==> config.mk <==
export PLATFORM = asap7
export DESIGN_NAME = rr_encoder42
export DESIGN_NICKNAME = d
export VERILOG_FILES = /design/src/rtl/rr_encoder42.sv
export SDC_FILE = /design/constraint.sdc
export NUM_CORES = 1
export LEC_CHECK = 0
export BUFFER_PORTS_ARGS = -buffer_cell BUFx2_ASAP7_75t_R
export CAP_MARGIN = 25
export CORE_ASPECT_RATIO = 0.5
export CORE_MARGIN = 1
export CORE_UTILIZATION = 45
export CORNER = BC
export CTS_BUF_LIST = BUFx8_ASAP7_75t_R BUFx16f_ASAP7_75t_R
export DETAILED_ROUTE_END_ITERATION = 7
export PLACE_DENSITY_LB_ADDON = 0.12
export SYNTH_ARGS = -nofsm -noshare
export SYNTH_HDL_FRONTEND = slang
export SYNTH_SLANG_ARGS = --single-unit
==> constraint.sdc <==
# times in ps, capacitances in fF
create_clock -name clk -period 780 [get_ports clk]
set_input_delay 156 -clock clk [delete_from_list [all_inputs] [get_ports clk]]
set_output_delay 156 -clock clk [all_outputs]
set_load 5 [all_outputs]
==> src/rtl/rr_encoder42.sv <==
// rr_encoder42: captures up to four sticky request lines and issues each pending
// request as a 2-bit code {a,b} through a registered valid/ready slot, round-robin.
module rr_encoder42 #(
    parameter int CNT_W = 8
) (
    input  logic             clk,
    input  logic             rst_n,
    input  logic             en,
    input  logic [3:0]       req,
    input  logic             out_ready,
    output logic             out_valid,
    output logic             a,
    output logic             b,
    output logic             busy,
    output logic [CNT_W-1:0] merge_cnt
);
    localparam int SUM_W = CNT_W + 3;
    localparam logic [SUM_W-1:0] CNT_MAX = SUM_W'({CNT_W{1'b1}});

    logic [3:0]       pend_q, pend_d;
    logic [1:0]       ptr_q, ptr_d;
    logic             valid_q, valid_d;
    logic [1:0]       code_q, code_d;
    logic [CNT_W-1:0] cnt_q, cnt_d;

    logic             slot_free;
    logic             have_sel;
    logic             load;
    logic [1:0]       sel;
    logic [3:0]       set_v, clr_v, merge_v;
    logic [2:0]       merge_n;
    logic [SUM_W-1:0] cnt_sum;

    assign slot_free = !valid_q || out_ready;
    assign have_sel  = |pend_q;
    assign load      = have_sel && slot_free;

    // Scan from the farthest offset down so the pending bit closest to ptr wins.
    // NOTE: every signal written in an always_comb gets a default first, so no path infers a latch.
    always_comb begin
        sel = ptr_q;
        for (int i = 3; i >= 0; i--) begin
            if (pend_q[ptr_q + 2'(i)]) sel = ptr_q + 2'(i);
        end
    end

    always_comb begin
        set_v   = en ? req : 4'b0000;
        clr_v   = load ? (4'b0001 << sel) : 4'b0000;
        merge_v = set_v & pend_q & ~clr_v;
        merge_n = 3'(merge_v[0]) + 3'(merge_v[1]) + 3'(merge_v[2]) + 3'(merge_v[3]);
        cnt_sum = SUM_W'(cnt_q) + SUM_W'(merge_n);
        cnt_d   = (cnt_sum > CNT_MAX) ? CNT_MAX[CNT_W-1:0] : cnt_sum[CNT_W-1:0];
        // Set is applied after clear so a same-cycle re-request keeps the bit pending.
        pend_d  = (pend_q & ~clr_v) | set_v;

        ptr_d   = ptr_q;
        valid_d = valid_q;
        code_d  = code_q;
        if (load) begin
            code_d  = sel;
            valid_d = 1'b1;
            ptr_d   = sel + 2'd1;
        end else if (slot_free) begin
            valid_d = 1'b0;
        end
    end

    // NOTE: state registers use non-blocking assignments so every flop sees pre-edge values.
    always_ff @(posedge clk) begin
        if (!rst_n) begin
            pend_q  <= 4'b0000;
            ptr_q   <= 2'd0;
            valid_q <= 1'b0;
            code_q  <= 2'd0;
            cnt_q   <= '0;
        end else begin
            pend_q  <= pend_d;
            ptr_q   <= ptr_d;
            valid_q <= valid_d;
            code_q  <= code_d;
            cnt_q   <= cnt_d;
        end
    end

    assign out_valid = valid_q;
    assign a         = code_q[1];
    assign b         = code_q[0];
    assign busy      = (|pend_q) || valid_q;
    assign merge_cnt = cnt_q;

endmodule

==> asap7_excerpts/config.mk <==
# Excerpt of asap7/config.mk
# A value set with ?= is a default, which the design's own settings replace.
export DONT_USE_CELLS          = *x1p*_ASAP7* *xp*_ASAP7*
export DONT_USE_CELLS          += SDF* ICG*
export IO_PLACER_H             ?= M4
export IO_PLACER_V             ?= M5
export MIN_ROUTING_LAYER       ?= M2
export MIN_CLK_ROUTING_LAYER   ?= M4
export MAX_ROUTING_LAYER       ?= M7
==> asap7_excerpts/tech.lef <==
# Excerpt of asap7/lef/asap7_tech_1x_201209.lef
LAYER M2
  TYPE ROUTING ;
  DIRECTION HORIZONTAL ;
  WIDTH 0.018 ;
  PITCH 0.045 0.036 ;
END M2
LAYER M3
  TYPE ROUTING ;
  DIRECTION VERTICAL ;
  PITCH 0.036 ;
  WIDTH 0.018 ;
END M3
LAYER M4
  TYPE ROUTING ;
  DIRECTION HORIZONTAL ;
  PITCH 0.048 ;
  WIDTH 0.024 ;
END M4
LAYER M5
  TYPE ROUTING ;
  DIRECTION VERTICAL ;
  PITCH 0.048 ;
  WIDTH 0.024 ;
END M5
LAYER M6
  TYPE ROUTING ;
  DIRECTION HORIZONTAL ;
  PITCH 0.064 ;
  WIDTH 0.032 ;
END M6
LAYER M7
  TYPE ROUTING ;
  DIRECTION VERTICAL ;
  PITCH 0.064 ;
  WIDTH 0.032 ;
  TYPE ROUTING ;
  DIRECTION VERTICAL ;
END M7
# Excerpt of asap7/lef/asap7sc7p5t_28_R_1x_220121a.lef
SITE asap7sc7p5t
  CLASS CORE ;
  SIZE 0.054 BY 0.270 ;
END asap7sc7p5t
==> asap7_excerpts/setRC.tcl <==
# Excerpt of asap7/setRC.tcl
# kohm/um and fF/um, for estimates until the routed wires are extracted.
set_layer_rc -layer M2 -resistance 4.62311E-02 -capacitance 1.84542E-01
set_layer_rc -layer M3 -resistance 3.63251E-02 -capacitance 1.53955E-01
set_layer_rc -layer M4 -resistance 2.03083E-02 -capacitance 1.89434E-01
set_layer_rc -layer M5 -resistance 1.93005E-02 -capacitance 1.71593E-01
set_layer_rc -layer M6 -resistance 1.18619E-02 -capacitance 1.76146E-01
set_layer_rc -layer M7 -resistance 1.25311E-02 -capacitance 1.47030E-01
set_wire_rc -signal -resistance 3.23151E-02 -capacitance 1.73323E-01
set_wire_rc -clock -resistance 5.13971E-02 -capacitance 1.44549E-01
==> asap7_excerpts/cells.lib <==
/* An excerpt, not the whole library; the values are those that the flow read. Cells: for some kinds
   of gate, the type with the most total area after synthesis of run 1. Some cells of the worst
   setup path after layout of run 1 are included. Delay tables are given for some arcs of that path,
   cut to the rows and columns near its slews and loads. Of an arc's conditions, only those that set
   its delay on the path are kept. Further tables are examples, with their first few index points
   only. All files have the units and conditions of the first. Everything else is left out. */
/* asap7/lib/NLDM/asap7sc7p5t_AO_RVT_FF_nldm_211120.lib.gz */
library (asap7sc7p5t_AO_RVT_FF_nldm_211120) {
  delay_model : table_lookup;
  capacitive_load_unit (1,ff);
  leakage_power_unit : "1pW";
  time_unit : "1ps";
  voltage_unit : "1V";
  nom_temperature : 0;
  nom_voltage : 0.77;
  operating_conditions (PVT_0P77V_0C) {
    process : 1;
    temperature : 0;
    voltage : 0.77;
  }
  lu_table_template (delay_template_7x7_x1) {
    variable_1 : input_net_transition;
    variable_2 : total_output_net_capacitance;
  }
  cell (AOI211x1_ASAP7_75t_R) {
    area : 0.17496;
    pin (Y) {
      direction : output;
      function : "(!A1 * !B * !C) + (!A2 * !B * !C)";
      timing () {
        related_pin : "B";
        timing_sense : negative_unate;
        timing_type : combinational;
        when : "(!A1 * A2 * !C)";
        cell_fall (delay_template_7x7_x1) {
          index_1 ("10, 20");
          index_2 ("0.72, 1.44, 2.88");
          values ( \
            "8.09396, 9.86091, 13.2801", \
            "10.3934, 12.6352, 16.5034" \
          );
        }
      }
    }
    pin (A1) {
      direction : input;
      capacitance : 0.91577;
    }
    pin (A2) {
      direction : input;
      capacitance : 0.997;
    }
    pin (B) {
      direction : input;
      capacitance : 0.975073;
    }
    pin (C) {
      direction : input;
      capacitance : 1.05968;
    }
  }
}
/* asap7/lib/NLDM/asap7sc7p5t_INVBUF_RVT_FF_nldm_220122.lib.gz */
library (asap7sc7p5t_INVBUF_RVT_FF_nldm_211120) {
  lu_table_template (delay_template_7x7_x1) {
    variable_1 : input_net_transition;
    variable_2 : total_output_net_capacitance;
  }
  cell (BUFx2_ASAP7_75t_R) {
    area : 0.0729;
    pin (Y) {
      direction : output;
      function : "A";
      timing () {
        related_pin : "A";
        timing_sense : positive_unate;
        timing_type : combinational;
        cell_fall (delay_template_7x7_x1) {
          index_1 ("5, 10");
          index_2 ("1.44, 2.88");
          values ( \
            "13.3951, 15.6055", \
            "15.033, 17.2451" \
          );
        }
      }
    }
    pin (A) {
      direction : input;
      capacitance : 0.577042;
    }
  }
  cell (INVx1_ASAP7_75t_R) {
    area : 0.04374;
    leakage_power () {
      value : 32.6162;
    }
    pin (Y) {
      direction : output;
      function : "!A";
    }
    pin (A) {
      direction : input;
      capacitance : 0.683716;
    }
  }
}
/* asap7/lib/NLDM/asap7sc7p5t_OA_RVT_FF_nldm_211120.lib.gz */
library (asap7sc7p5t_OA_RVT_FF_nldm_211120) {
  power_lut_template (power_template_7x7_x1) {
    variable_1 : input_transition_time;
    variable_2 : total_output_net_capacitance;
  }
  cell (OA21x2_ASAP7_75t_R) {
    area : 0.10206;
    leakage_power () {
      value : 118.393;
    }
    pin (Y) {
      direction : output;
      function : "(A1 * B) + (A2 * B)";
      internal_power () {
        related_pin : "B";
        when : "(!A1 * A2)";
        rise_power (power_template_7x7_x1) {
          index_1 ("5, 10, 20");
          index_2 ("1.44, 2.88");
          values ( \
            "0.2211, 0.231332", \
            "0.215092, 0.224645", \
            "0.210249, 0.217085" \
          );
        }
      }
    }
    pin (A1) {
      direction : input;
      capacitance : 0.618357;
    }
    pin (A2) {
      direction : input;
      capacitance : 0.64849;
    }
    pin (B) {
      direction : input;
      capacitance : 0.636321;
    }
  }
}
/* asap7/lib/NLDM/asap7sc7p5t_SIMPLE_RVT_FF_nldm_211120.lib.gz */
library (asap7sc7p5t_SIMPLE_RVT_FF_nldm_250407) {
  lu_table_template (delay_template_7x7) {
    variable_1 : input_net_transition;
    variable_2 : total_output_net_capacitance;
  }
  cell (FAx1_ASAP7_75t_R) {
    area : 0.20412;
    cell_leakage_power : 145.43;
    leakage_power () {
      value : 145.43;
    }
    pin (CON) {
      direction : output;
      function : "(!A * !B) + (!A * !CI) + (!B * !CI)";
      timing () {
        related_pin : "B";
        timing_sense : negative_unate;
        timing_type : combinational;
        when : "(!A * CI)";
        cell_rise (delay_template_7x7) {
          index_1 ("5, 10, 20, 40, 80");
          index_2 ("0.72, 1.44, 2.88, 5.76");
          values ( \
            "14.9759, 18.8182, 26.2972, 41.0202", \
            "16.3148, 20.2073, 27.7432, 42.5337", \
            "19.2649, 23.1567, 30.7468, 45.6211", \
            "24.4961, 29.095, 36.9912, 51.918", \
            "31.6941, 37.6216, 47.7828, 64.6741" \
          );
        }
      }
    }
    pin (SN) {
      direction : output;
      function : "(A * B * !CI) + (A * !B * CI) + (!A * B * CI) + (!A * !B * !CI)";
    }
    pin (A) {
      direction : input;
      capacitance : 2.04328;
    }
    pin (B) {
      direction : input;
      capacitance : 2.24198;
    }
    pin (CI) {
      direction : input;
      capacitance : 1.65129;
    }
  }
  cell (NAND2x1_ASAP7_75t_R) {
    area : 0.08748;
    cell_leakage_power : 73.0228;
    leakage_power () {
      value : 73.0228;
    }
    pin (Y) {
      direction : output;
      function : "(!A) + (!B)";
    }
    pin (A) {
      direction : input;
      capacitance : 1.07898;
    }
    pin (B) {
      direction : input;
      capacitance : 1.08055;
    }
  }
  cell (NOR2x1_ASAP7_75t_R) {
    area : 0.08748;
    pin (Y) {
      direction : output;
      function : "(!A * !B)";
      timing () {
        related_pin : "A";
        timing_sense : negative_unate;
        timing_type : combinational;
        cell_fall (delay_template_7x7) {
          index_1 ("10, 20, 40, 80");
          index_2 ("2.88, 5.76");
          values ( \
            "13.7406, 20.5226", \
            "16.8839, 23.7075", \
            "21.8466, 29.9675", \
            "28.4973, 39.1519" \
          );
        }
      }
    }
    pin (A) {
      direction : input;
      capacitance : 1.08944;
    }
    pin (B) {
      direction : input;
      capacitance : 1.10419;
    }
  }
}
/* asap7/lib/NLDM/asap7sc7p5t_SEQ_RVT_FF_nldm_220123.lib */
library (asap7sc7p5t_SEQ_RVT_FF_nldm_220123) {
  power_lut_template (passive_power_template_7x1) {
    variable_1 : input_transition_time;
  }
  cell (DFFHQNx1_ASAP7_75t_R) {
    area : 0.2916;
    leakage_power () {
      value : 150.698;
    }
    pin (QN) {
      direction : output;
      function : "IQN";
    }
    pin (CLK) {
      direction : input;
      capacitance : 0.52201;
      internal_power () {
        when : "(!D * !QN)";
        fall_power (passive_power_template_7x1) {
          index_1 ("5, 10, 20");
          values ( \
            "0.729938, 0.724046, 0.718802" \
          );
        }
      }
    }
    pin (D) {
      direction : input;
      capacitance : 0.62135;
    }
    ff (IQN,IQNN) {
      clocked_on : "CLK";
      next_state : "!D";
    }
  }
}
# Cells and area after synthesis of run 1, for the excerpt's cell types
[synth_cell_usage] lib_cell="DFFHQNx1" n=17 total_area_um2=4.957
[synth_cell_usage] lib_cell="OA21x2" n=13 total_area_um2=1.327
[synth_cell_usage] lib_cell="INVx1" n=22 total_area_um2=0.962
[synth_cell_usage] lib_cell="NAND2x1" n=10 total_area_um2=0.875
[synth_cell_usage] lib_cell="FAx1" n=3 total_area_um2=0.612
[synth_cell_usage] lib_cell="NOR2x1" n=6 total_area_um2=0.525
[synth_cell_usage] lib_cell="AOI211x1" n=2 total_area_um2=0.350
[synth_cell_usage] lib_cell="BUFx2" n=2 total_area_um2=0.146
[synth_cell_usage] lib_cell="other types (23)" n=49 total_area_um2=6.036
[synth_cell_usage] lib_cell="all cells" n=124 total_area_um2=15.790

# Worst setup path after layout of run 1, arc by arc
# Loads are pin plus wire capacitance. Wire resistance can move a delay away from a plain table lookup.
[layout_path_start] kind="input port to flip-flop" port_arrival_ps=156.0
[layout_arcs] lib_cell="BUFx2" pins="A->Y" edges="fall->fall" wire_delay_in_ps=0.0 input_slew_ps=0.1 fanout=1 output_load_fF=1.15 arc_delay_ps=11.3 t_out_ps=167.4
[layout_arcs] lib_cell="NOR2x1" pins="B->Y" edges="fall->rise" wire_delay_in_ps=0.1 input_slew_ps=6.2 fanout=3 output_load_fF=3.44 arc_delay_ps=13.4 t_out_ps=180.9
[layout_arcs] lib_cell="OR2x2" pins="A->Y" edges="rise->rise" wire_delay_in_ps=0.2 input_slew_ps=25.9 fanout=5 output_load_fF=4.80 arc_delay_ps=25.0 t_out_ps=206.1
[layout_arcs] lib_cell="AOI211x1" pins="B->Y" edges="rise->fall" wire_delay_in_ps=0.3 input_slew_ps=18.2 fanout=1 output_load_fF=0.80 arc_delay_ps=10.2 t_out_ps=216.6
[layout_arcs] lib_cell="OR3x1" pins="C->Y" edges="fall->fall" wire_delay_in_ps=0.1 input_slew_ps=25.0 fanout=1 output_load_fF=2.46 arc_delay_ps=28.4 t_out_ps=245.2
[layout_arcs] lib_cell="FAx1" pins="B->CON" edges="fall->rise" wire_delay_in_ps=0.3 input_slew_ps=17.9 fanout=2 output_load_fF=3.10 arc_delay_ps=31.2 t_out_ps=276.6
[layout_arcs] lib_cell="FAx1" pins="CON->SN" edges="rise->fall" wire_delay_in_ps=0.0 input_slew_ps=50.8 fanout=1 output_load_fF=2.27 arc_delay_ps=23.1 t_out_ps=299.7
[layout_arcs] lib_cell="FAx1" pins="B->CON" edges="fall->rise" wire_delay_in_ps=0.1 input_slew_ps=48.6 fanout=2 output_load_fF=1.47 arc_delay_ps=31.1 t_out_ps=330.9
[layout_arcs] lib_cell="INVx1" pins="A->Y" edges="rise->fall" wire_delay_in_ps=0.1 input_slew_ps=38.8 fanout=1 output_load_fF=1.69 arc_delay_ps=13.8 t_out_ps=344.8
[layout_arcs] lib_cell="FAx1" pins="CI->CON" edges="fall->rise" wire_delay_in_ps=0.1 input_slew_ps=17.4 fanout=3 output_load_fF=2.57 arc_delay_ps=27.0 t_out_ps=371.8
[layout_arcs] lib_cell="OR4x1" pins="D->Y" edges="rise->rise" wire_delay_in_ps=0.2 input_slew_ps=47.3 fanout=3 output_load_fF=2.93 arc_delay_ps=25.6 t_out_ps=397.6
[layout_arcs] lib_cell="NOR2x1" pins="A->Y" edges="rise->fall" wire_delay_in_ps=0.2 input_slew_ps=20.8 fanout=5 output_load_fF=3.78 arc_delay_ps=19.1 t_out_ps=416.9
[layout_arcs] lib_cell="OA21x2" pins="A2->Y" edges="fall->fall" wire_delay_in_ps=0.4 input_slew_ps=25.3 fanout=1 output_load_fF=0.80 arc_delay_ps=21.4 t_out_ps=438.7
[layout_capture] arrival_time_ps=438.7 t_required_ps=810.0 slack_ps=371.3

==> results by group, run 1 <==
Yosys
  – Yosys top cell area share: between 30% and 40%
  – Syn_nets: roughly 140
  – Synthesized area: approximately 16 um^2
  – Syn_area_per_cell: 0.127 um^2
  – Ys Warns: 1
  – Area leader, netlist: DFFHQNx1
  – Mapped Cells: about 120
  – Synth unique cells: 31
  – Primary FF master, synth: DFFHQNx1
  – Async SR Flop Fraction: 0%
  – #FFs+latches synth: 17
  – Top-count cell post-synth: INVx1
  – Seq/Total Area, Yosys: around a third
  – Most instantiated cells after synthesis: 22 x INVx1, 17 x DFFHQNx1, 13 x OA21x2
  – Largest cells by area after synthesis: DFFHQNx1 31%, OA21x2 8.4%, INVx1 6.1%, NAND2x1 5.5%, OA31x2 4.2%

Power and ir drop
  – PD cells: 6260 nW/um^2
  – Worst vdd ir: 0.00163 V
  – Leak pwr: between 0.01 and 0.015 uW

GRT
  – Grt ovf: 0
  – Largest net degree at the start of global routing: 18
  – Total GRT Usage: ~5.4%
  – First-pass GRT wire length: around 430 um
  – Vias in the first global route: around 980

Die
  – Initial core utilization: a little under half
  – Die width: about 10 um
  – I/O pin count: 20
  – Die area: around 64 um^2
  – Core area: 33.7 um^2
  – Die H: roughly 6.2 um
  – Row Count: 15

STA
  – Fmax: roughly 2.4 GHz
  – RSZ-0062 raised after global routing: false
  – Final TNS setup: 0 ps
  – Final Max Slew Viols: 0
  – Final setup viols: 0
  – Clock skew: 1.48 ps
  – Final Cycle Share: 52.4%
  – Final count of hold timing violations: 0
  – Slew Limit Headroom: roughly 84%
  – Min Tclk post-route: slightly above 400 ps
  – Worst slew pin tran: roughly 52 ps

Setup path
  – Bufs and invs on worst path: 2
  – RR Startpoint: ptr_q[1]
  – Largest stage delay, worst path: about 54 ps
  – Worst Setup End Kind: flop
  – Critical path class: primary input to flop
  – Slowest cell on crit path: FAx1
  – Cell family with most CP delay: adder cells
  – CP Launch Type: primary input
  – Crit-path cells: BUFx2, NOR2x1, OR2x2, AOI211x1, OR3x1, FAx1, FAx1, INVx1, FAx1, OR4x1, NOR2x1, OA21x2
  – R2r endpoint: merge_cnt[2]
  – Most Frequent Cell on Critical Path: FAx1
  – R2R setup slack: just over 400 ps
  – Arrival @ worst endpoint: 439 ps
  – Worst path required time: 810 ps
  – R2R depth: 12
  – Crit Path Max Fanout: 5

Worst hold path
  – Hold path start: merge_cnt[7]
  – Hold depth: 1
  – Hold Crit Class: flop to flop
  – Hold Path Sink: merge_cnt[7]

Clocking
  – Bufs on Longest Clock Path: 2
  – CTS tree: done
  – # resized after CTS: 0
  – Clock sinks: 17
  – Total setup buffers inserted after CTS: 0
  – H-tree depth: 1
  – Worst-path clk slew: 12 ps
  – CTS Hold Buffers Added: 0
  – Skew-Pair Late Insertion Delay: between 30 and 40 ps
  – Cts bufs inserted: 3
  – Root buffer cell: BUFx8

Routing
  – DRC Markers: 0
  – Via/cell ratio: approximately 6.3
  – DRT antenna net count: 0
  – Drt wl/cell: about 1.5 um
  – Routed Wire Length: ~260 um
  – First DRT Iteration DRCs: between 50 and 60
  – Total number of vias: about 1100
  – Drt first pass iters: 2

Outcome
  – Status: complete, no violations

Finish
  – Area Overhead vs Synth: 16.2%
  – Multi-input gate area: approximately 9.5 um^2
  – Nets: about 160
  – Design Area, Final: ~18 um^2
  – Ant diodes: 0
  – Ratio of cells with drive above 1 in the final layout: 44.4%
  – Sequential Area: between 4 and 5 um^2
  – Fillers: between 150 and 200

Placement
  – Final HPWL DP: between 200 and 250 um
  – Dpl cell area: approximately 18 um^2
  – Final GP Congestion: between 0.4 and 0.5
  – PortBufs: 19

Flow run
  – Max-Cap Viols: 0
-- layer usage --
metal,vias up,GRT usage [%],wire length (um)
M7,-,0,0
M1,448,-,-
M2,573,13.2,116
M6,0,0,0
M5,0,1.68,11
M4,16,2.37,20
M3,65,9.20,106
-- cells by family after synthesis --
group / count (synthesis) / synth area share [%]
buf+inv: 26 / 8.31
xor+xnor: 3 / 3.05
simple gates: 39 / 24.0
fa+ha+maj: 4 / 4.71
compound gates: 35 / 28.5
flops: 17 / 31.4
-- worst reg2reg max path, stage delays in order, from the launching register on --
cell,delay [ps]
DFFHQNx1,54
AND2x4,24
AO32x2,31
OR3x1,28
AOI211x1,12
OR3x1,19
FAx1,51
FAx1,27
INVx1,15
FAx1,23
OR4x1,38
NOR2x1,19
OA21x2,21
-- sequential cells by signal, indices dropped and copies added (netlist names) --
register	flops
code_q	2
pend_q	4
merge_cnt	8
ptr_q	2
out_valid	1
-- power breakdown --
group / leakage, uW / total [uW] / switching (uW) / internal [uW]
sequential: 0.00276 / 43.4 / 4.80 / 38.6
clock: 0.000489 / 29.7 / 11.8 / 17.8
combinational: 0.00814 / 41.8 / 23.7 / 18.0
-- metrics by stage --
step	worst slack (ps)	hold slack [ps]	power [uW]	util, %	instances
finish	371	39.7	115	54.5	174
CTS	370	39.4	115	54.5	174
detailed placement	330	39.0	86.1	52.7	170
global placement	334	39.2	86.3	52.7	170
floorplan	355	37.6	81.6	-	124
global route	360	41.3	118	54.5	174
-- cells in the final DEF (no fill, tap or decap) --
| master | count |
|---|---|
| BUFx8 | 3 |
| NAND2x1 | 10 |
| OR3x1 | 5 |
| AO21x1 | 3 |
| INVx2 | 2 |
| FAx1 | 3 |
| AND3x1 | 4 |
| AO22x1 | 1 |
| OA211x2 | 5 |
| OR4x1 | 3 |
| AND3x2 | 1 |
| BUFx2 | 19 |
| MAJx2 | 1 |
| AOI21x1 | 3 |
| AOI211x1 | 2 |
| AO32x2 | 2 |
| OA31x2 | 3 |
| AO31x2 | 1 |
| INVx1 | 22 |
| OAI21x1 | 1 |
| NOR2x2 | 1 |
| OR2x2 | 1 |
| AO211x2 | 1 |
| AND2x4 | 1 |
| NOR3x2 | 1 |
| OA21x2 | 13 |
| DFFHQNx1 | 17 |
| XNOR2x2 | 2 |
| XOR2x2 | 1 |
| NOR2x1 | 6 |
| AND2x2 | 6 |
-- cell type report --
cell class	count	area share [%]
clock buffers	3	2.86
clock inverters	1	0.318
well taps	30	4.77
repair buffers	19	7.55
inverters	23	5.56
flip-flops and latches	17	27.0
multi-input cells	81	51.9
-- how the worst max path moves through the flow --
stage                          from  slack [ps]            to  cells after the start
after floorplan           out_ready         355  merge_cnt[2]                     11
after global placement    out_ready         334  merge_cnt[3]                     12
after detailed placement  out_ready         330  merge_cnt[2]                     12
after CTS                 out_ready         370  merge_cnt[0]                     12
after global routing      out_ready         360  merge_cnt[0]                     12
final                     out_ready         371  merge_cnt[0]                     12
No activity file was read; power rests on OpenSTA's default activity.
==> run 2: changes to the inputs <==
--- a/config.mk
+++ b/config.mk
@@ -5,6 +5,7 @@
 export SDC_FILE = /design/constraint.sdc
 export NUM_CORES = 1
 export LEC_CHECK = 0
+export ABC_AREA = 1
 export BUFFER_PORTS_ARGS = -buffer_cell BUFx2_ASAP7_75t_R
 export CAP_MARGIN = 25
 export CORE_ASPECT_RATIO = 0.5
==> constraint.sdc (replaced) <==
# times in ps, capacitances in fF
create_clock -name clk -period 370 [get_ports clk]
set_input_delay 74 -clock clk [delete_from_list [all_inputs] [get_ports clk]]
set_output_delay 74 -clock clk [all_outputs]
set_load 5 [all_outputs]
==> results by group, run 2 <==
Finish
  – Most frequent cells in the layout: 36 x BUFx3, 24 x INVx1, 20 x BUFx2 (was 22 x INVx1, 19 x BUFx2, 17 x DFFHQNx1)
  – Finished Layout Cells: 239 (was 174)
  – Nets: 219 (was 156)
  – Area Overhead vs Synth: 34.2% (was 16.2%)
  – Ant diodes: 0 (unchanged)
  – Ratio of cells with drive above 1 in the final layout: 42.0% (was 44.4%)
  – Commonest non-fill, non-tap cell in the layout: BUFx3 (was INVx1)
  – Max FFs per register: 8 (unchanged)

Yosys
  – Syn_area_per_cell: 0.119 um^2 (was 0.127 um^2)
  – #FFs+latches synth: 17 (unchanged)
  – Most instantiated cells after synthesis: 24 x INVx1, 21 x NOR2x1, 17 x DFFHQNx1, 17 x NAND2x1, 13 x AOI21x1 (was 22 x INVx1, 17 x DFFHQNx1, 13 x OA21x2)
  – Top-count cell post-synth: INVx1 (unchanged)
  – Yosys top cell area share: 27.9% (was 31.4%)
  – Syn_nets: 160 (was 135)
  – Primary FF master, synth: DFFHQNx1 (unchanged)
  – Synth unique cells: 26 (was 31)
  – Mapped Cells: 149 (was 124)
  – Seq/Total Area, Yosys: 27.9% (was 31.4%)
  – Area leader, netlist: DFFHQNx1 (unchanged)
  – Async SR Flop Fraction: 0% (unchanged)
  – Ys Warns: 1 (unchanged)
  – Synthesized area: 17.8 um^2 (was 15.8 um^2)
  – Largest cells by area after synthesis: DFFHQNx1 28%, NOR2x1 10%, AOI21x1 8.5%, NAND2x1 8.4%, OAI21x1 7.2% (was DFFHQNx1 31%, OA21x2 8.4%, INVx1 6.1%, NAND2x1 5.5%, OA31x2 4.2%)

Die
  – Initial core utilization: 46.5% (was 46.9%)
  – Die area: 70.2 um^2 (was 64.2 um^2)
  – Die width: 10.9 um (was 10.4 um)
  – I/O pin count: 20 (unchanged)
  – Core area: 38.3 um^2 (was 33.7 um^2)
  – Row Count: 16 (was 15)
  – Die H: 6.44 um (was 6.19 um)

Setup path
  – Crit path depth: 20 (was 12)
  – Worst Setup End Kind: flop (unchanged)
  – Arrival @ worst endpoint: 420 ps (was 439 ps)
  – R2R depth: 20 (was 12)
  – Slowest cell on crit path: FAx1 (unchanged)
  – Cell family with most CP delay: simple AND/OR/NAND/NOR gates (was adder cells)
  – R2R setup slack: -29 ps (was 414 ps)
  – CP Launch Type: flop (was primary input)
  – Largest stage delay, worst path: 48 ps (was 54 ps)
  – Bufs and invs on worst path: 5 (was 2)
  – Crit-path cells: BUFx6f, XNOR2x1, BUFx3, NOR2x1, NOR2x1, OAI21x1, AOI21x1, INVx2, NAND2x2, OAI21x1, OR2x2, FAx1, FAx1, INVx1, FAx1, OR4x1, NOR2x1, AND3x4, INVx4, AOI21x1 (was BUFx2, NOR2x1, OR2x2, AOI211x1, OR3x1, FAx1, FAx1, INVx1, FAx1, OR4x1, NOR2x1, OA21x2)
  – Critical path class: flop to flop (was primary input to flop)
  – Worst path required time: 391 ps (was 810 ps)
  – Crit Path Max Fanout: 5 (unchanged)

Placement
  – Final HPWL DP: 259 um (was 205 um)
  – Final GP Congestion: 0.523 (was 0.497)
  – Placed cells: 226 (was 170)
  – PortBufs: 19 (unchanged)

Power and ir drop
  – PD cells: 18100 nW/um^2 (was 6260 nW/um^2)
  – Tot Pwr: 431 uW (was 115 uW)
  – Worst vdd ir: 0.00500 V (was 0.00163 V)
  – Leak pwr: 0.0169 uW (was 0.0114 uW)

Clocking
  – CTS tree: done (unchanged)
  – Clock sinks: 17 (unchanged)
  – Bufs on Longest Clock Path: 2 (unchanged)
  – Skew-Pair Late Insertion Delay: 33 ps (was 34 ps)
  – CTS Hold Buffers Added: 0 (unchanged)
  – Cts bufs inserted: 3 (unchanged)
  – Worst-path clk slew: 11 ps (was 12 ps)
  – H-tree depth: 1 (unchanged)
  – Root buffer cell: BUFx8 (unchanged)

STA
  – Final Max Slew Viols: 0 (unchanged)
  – Fmax: 2.51 GHz
  – Worst slew pin tran: 82.5 ps (was 52.0 ps)
  – Slew Limit Headroom: 74.2% (was 83.7%)
  – RSZ-0062 raised after global routing: true (was false)
  – Fin worst setup slack: -28.6 ps (was 371 ps)
  – Min Tclk post-route: 399 ps
  – Final count of hold timing violations: 0 (unchanged)
  – Final setup viols: 8 (was 0)
  – Final Cycle Share: 108%
  – Clock skew: 1.14 ps (was 1.48 ps)

Routing
  – Routed Wire Length: 321 um (was 255 um)
  – M4 Routed Length: 15 um (was 20 um)
  – Drt wl/cell: 1.34 um (was 1.47 um)
  – Drt first pass iters: 4 (was 2)
  – First DRT Iteration DRCs: 8 (was 54)
  – DRT M2 WL: 138 um (was 116 um)
  – M3 WL: 153 um (was 106 um)
  – DRT antenna net count: 0 (unchanged)
  – DRC Markers: 0 (unchanged)
  – Via/cell ratio: 5.57 (was 6.33)
  – Total number of vias: 1331 (was 1102)

GRT
  – First-pass GRT wire length: 559 um (was 429 um)
  – Total GRT Usage: 6.11% (was 5.41%)
  – Grt ovf: 0 (unchanged)
  – Largest net degree at the start of global routing: 10 (was 18)
  – Vias in the first global route: 1352 (was 984)

Outcome
  – Failing checks: setup timing
  – Status: complete, but fails checks (was complete, no violations)

Flow run
  – Max-Cap Viols: 0 (unchanged)

Worst hold path
  – Hold Crit Class: flop to flop (unchanged)
  – Hold depth: 2 (was 1)
-- run 2: changes by cell type in the layout (fill, tap and decap cells not counted), sizes merged, moves of 8 or more --
cell / before / now
OAI21: 1 / 11
OA21: 13 / 5
AOI21: 3 / 13
BUF: 22 / 60
NOR2: 7 / 21
NAND2: 10 / 18
-- run 2: cell type report --
class / instances / area (um^2)
Fill cell: 214 / 14.4
Tap cell: 32 / 0.933
Timing Repair Buffer: 57 / 4.75
Multi-Input combinational cell: 101 / 11.3
Sequential cell: 17 / 4.96
Clock buffer: 3 / 0.525
Inverter: 28 / 1.36
Clock inverter: 1 / 0.0437
-- run 2: repair_timing --
item / CTS / global route
endpoints found under the setup margin: 8 / 8
pin swaps: 8 / 9
cloned: 1 / 0
resized for setup: 7 / 3
setup buffers: 3 / 5
-- run 2: layer usage --
layer  up-vias  global-route usage, %  part of all wire [%]
M7           -                      0                     0
M6           0                      0                     0
M5           0                   2.05                   4.0
M4          19                   2.09                   4.7
M3          50                   12.4                    48
M2         686                   13.1                    43
M1         576                      -                     -
-- run 2: cells by family (layout without fill, tap and decap cells) --
logic type | Yosys count | in the layout | synth area share, %
DFF | 17 | 17 | 27.9
buffers and inverters | 31 | 89 | 10.6
xor gates and xnor gates | 5 | 5 | 4.68
adders and majority gates | 3 | 3 | 3.45
AOI/OAI and AO/OA | 38 | 38 | 23.9
and+or+nand+nor | 55 | 55 | 29.5
-- run 2: metrics by stage --
step	setup slack (ps)	TNS (ps)	utilization (%)	area (um^2)	hold WS [ps]
3_3_place_gp	-32.0	-212	57.8	22.1	51.9
5_1_grt	-43.8	-297	62.3	23.9	54.7
4_1_cts	-32.5	-188	60.9	23.3	52.9
3_5_place_dp	-36.0	-244	57.8	22.1	52.1
2_1_floorplan	-35.1	-215	-	17.8	50.2
6_report	-28.6	-172	62.3	23.9	52.6
-- run 2: worst paths after layout --
kind | from | end
min | code_q[1] | code_q[1]
max reg2reg | ptr_q[0] | merge_cnt[1]
min reg2reg | code_q[1] | code_q[1]
max | ptr_q[0] | merge_cnt[1]
-- run 2: tightest hold or removal path: cells and delay by family, from the launching register on --
kind	cells	cell delay [ps]
simple gates	1	9
flops	1	38
compound gates	1	16
-- run 2: where the power goes --
group	internal, uW	total [uW]	switching (uW)	leakage (uW)
logic	126	272	145	0.0136
clock network	37.4	61.6	24.2	0.000473
registers	87.8	98.2	10.3	0.00277
total	252	431	180	0.0169
==> run 3: changes to the inputs <==
--- a/config.mk
+++ b/config.mk
@@ -15,6 +15,7 @@
 export CTS_BUF_LIST = BUFx8_ASAP7_75t_R BUFx16f_ASAP7_75t_R
 export DETAILED_ROUTE_END_ITERATION = 7
 export PLACE_DENSITY_LB_ADDON = 0.12
+export REMOVE_ABC_BUFFERS = 1
 export SYNTH_ARGS = -nofsm -noshare
 export SYNTH_HDL_FRONTEND = slang
 export SYNTH_SLANG_ARGS = --single-unit
==> results by group, run 3 (synthesized netlist as in run 2, its figures left out) <==
Routing
  – Drt first pass iters: 3 (was 4)
  – Drt wl/cell: 1.30 um (was 1.34 um)
  – Total number of vias: 1314 (was 1331)
  – DRT antenna net count: 0 (unchanged)
  – M3 WL: 154 um (was 153 um)
  – M4 Routed Length: 18 um (was 15 um)
  – First DRT Iteration DRCs: 21 (was 8)
  – Via/cell ratio: 5.52 (was 5.57)
  – Routed Wire Length: 310 um (was 321 um)
  – DRT M2 WL: 126 um (was 138 um)
  – DRC Markers: 0 (unchanged)

Die
  – Die width: 10.9 um (unchanged)
  – Core area: 38.3 um^2 (unchanged)
  – I/O pin count: 20 (unchanged)
  – Row Count: 16 (unchanged)
  – Die H: 6.44 um (unchanged)
  – Initial core utilization: 46.5% (unchanged)
  – Die area: 70.2 um^2 (unchanged)

Finish
  – Ratio of cells with drive above 1 in the final layout: 42.7% (was 42.0%)
  – Commonest non-fill, non-tap cell in the layout: BUFx3 (unchanged)
  – Ant diodes: 0 (unchanged)
  – Area Overhead vs Synth: 34.5% (was 34.2%)
  – Most frequent cells in the layout: 35 x BUFx3, 23 x INVx1, 19 x NOR2x1, 19 x BUFx2, 17 x DFFHQNx1 (was 36 x BUFx3, 24 x INVx1, 20 x BUFx2)
  – Design Area, Final: 23.9 um^2 (about the same)
  – Nets: 218 (was 219)
  – Max FFs per register: 8 (unchanged)

STA
  – Final setup viols: 8 (unchanged)
  – Final Cycle Share: 106% (was 108%)
  – Final Max Slew Viols: 0 (unchanged)
  – Fmax: 2.56 GHz (was 2.51 GHz)
  – Worst slew pin tran: 80.8 ps (was 82.5 ps)
  – Min Tclk post-route: 391 ps (was 399 ps)
  – Fin worst setup slack: -21.3 ps (was -28.6 ps)
  – Final count of hold timing violations: 0 (unchanged)
  – Slew Limit Headroom: 74.7% (was 74.2%)
  – Clock skew: 1.17 ps (was 1.14 ps)
  – RSZ-0062 raised after global routing: true (unchanged)

Power and ir drop
  – PD cells: 17900 nW/um^2 (was 18100 nW/um^2)
  – Worst vdd ir: 0.00492 V (was 0.00500 V)
  – Leak pwr: 0.0169 uW (about the same)
  – Tot Pwr: 427 uW (was 431 uW)

Setup path
  – R2R setup slack: -21 ps (was -29 ps)
  – CP Launch Type: flop (unchanged)
  – R2r endpoint: merge_cnt[0] (was merge_cnt[1])
  – Worst path required time: 391 ps (about the same)
  – Slowest cell on crit path: FAx1 (unchanged)
  – Critical path class: flop to flop (unchanged)
  – Crit-path cells: BUFx6f, XNOR2x1, OAI21x1, AND2x4, OAI21x1, AOI21x1, INVx2, NAND2x2, OAI21x1, OR2x2, FAx1, FAx1, INVx1, FAx1, OR4x1, NOR2x1, AND3x4, INVx4, AOI21x1 (was BUFx6f, XNOR2x1, BUFx3, NOR2x1, NOR2x1, OAI21x1, AOI21x1, INVx2, NAND2x2, OAI21x1, OR2x2, FAx1, FAx1, INVx1, FAx1, OR4x1, NOR2x1, AND3x4, INVx4, AOI21x1)
  – Bufs and invs on worst path: 4 (was 5)
  – Crit Path Max Fanout: 8 (was 5)
  – RR Startpoint: ptr_q[0] (unchanged)
  – Largest stage delay, worst path: 46 ps (was 48 ps)
  – Worst Setup End Kind: flop (unchanged)
  – R2R depth: 19 (was 20)
  – Arrival @ worst endpoint: 412 ps (was 420 ps)
  – Cell family with most CP delay: simple AND/OR/NAND/NOR gates (unchanged)

Outcome
  – Status: complete, but fails checks (unchanged)
  – Failing checks: setup timing (unchanged)

Flow run
  – Max-Cap Viols: 0 (unchanged)

Clocking
  – H-tree depth: 1 (unchanged)
  – Clock sinks: 17 (unchanged)
  – CTS tree: done (unchanged)
  – Root buffer cell: BUFx8 (unchanged)
  – Bufs on Longest Clock Path: 2 (unchanged)
  – CTS Hold Buffers Added: 0 (unchanged)
  – Worst-path clk slew: 11 ps (about the same)
  – Skew-Pair Late Insertion Delay: 33 ps (about the same)
  – Cts bufs inserted: 3 (unchanged)

Placement
  – PortBufs: 19 (unchanged)
  – Dpl cell area: 22.1 um^2 (about the same)
  – Final HPWL DP: 259 um (about the same)
  – Final GP Congestion: 0.513 (was 0.523)

Worst hold path
  – Hold path start: code_q[0] (was code_q[1])
  – Hold Crit Class: flop to flop (unchanged)
  – Hold Path Sink: code_q[0] (was code_q[1])
  – Hold depth: 2 (unchanged)

GRT
  – Total GRT Usage: 5.92% (was 6.11%)
  – First-pass GRT wire length: 541 um (was 559 um)
  – Vias in the first global route: 1336 (was 1352)
  – Largest net degree at the start of global routing: 11 (was 10)
  – Grt ovf: 0 (unchanged)
run 3: cell types whose count changed in the layout (fill, tap and decap cells not counted), sizes merged:
cell and delta:
BUF -1
run 3: routing by layer:
metal	share of wire (%)	GRT usage (%)	vias up
M4	5.8	2.31	16
M3	50	12.6	38
M5	3.5	1.62	0
M1	-	-	574
M7	0	0	-
M6	0	0	0
M2	41	12.1	686
run 3: worst reg2reg max path, stage delays in order, from the launching register on:
cell,delay (ps)
DFFHQNx1,39
BUFx6f,19
XNOR2x1,26
OAI21x1,20
AND2x4,19
OAI21x1,8
AOI21x1,13
INVx2,10
NAND2x2,8
OAI21x1,11
OR2x2,18
FAx1,47
FAx1,20
INVx1,17
FAx1,19
OR4x1,35
NOR2x1,13
AND3x4,24
INVx4,7
AOI21x1,9
run 3: per-stage QoR:
stage	setup TNS, ps	hold WS [ps]	util (%)	std cells	worst slack, ps
2_1_floorplan	-540	50.2	-	146	-77.0
3_3_place_gp	-262	51.9	57.7	226	-42.7
3_5_place_dp	-293	51.9	57.7	226	-46.8
5_1_grt	-249	53.9	62.5	238	-36.2
6_report	-130	52.5	62.5	238	-21.3
4_1_cts	-139	52.7	61.5	234	-22.3
run 3: report_power, final:
group          internal [uW]  switching, uW
Clock                   37.6           24.7
Sequential              87.8           9.98
Combinational            121            145
Total                    247            180
run 3: final cells by class:
cell class | instances | area (um^2)
Sequential cell | 17 | 4.96
Clock inverter | 1 | 0.0583
Clock buffer | 3 | 0.525
Timing Repair Buffer | 56 | 4.71
Tap cell | 32 | 0.933
Fill cell | 228 | 14.4
Inverter | 28 | 1.37
Multi-Input combinational cell | 101 | 11.3
run 3: repair_timing:
action | in CTS | in global routing
setup endpoints to repair | 8 | 8
gates resized for setup | 14 | 0
setup buffers | 4 | 4
cloned | 0 | 0
pin swaps | 14 | 7
run 3: worst max-delay path by stage:
stage,startpoint,endpoint,slack (ps),cells after the start
global route,ptr_q[0],merge_cnt[1],-36,19
detailed placement,ptr_q[0],merge_cnt[1],-47,21
CTS,ptr_q[0],merge_cnt[1],-22,19
floorplan,ptr_q[0],merge_cnt[0],-77,20
finish,ptr_q[0],merge_cnt[0],-21,19
global placement,ptr_q[0],merge_cnt[1],-43,21
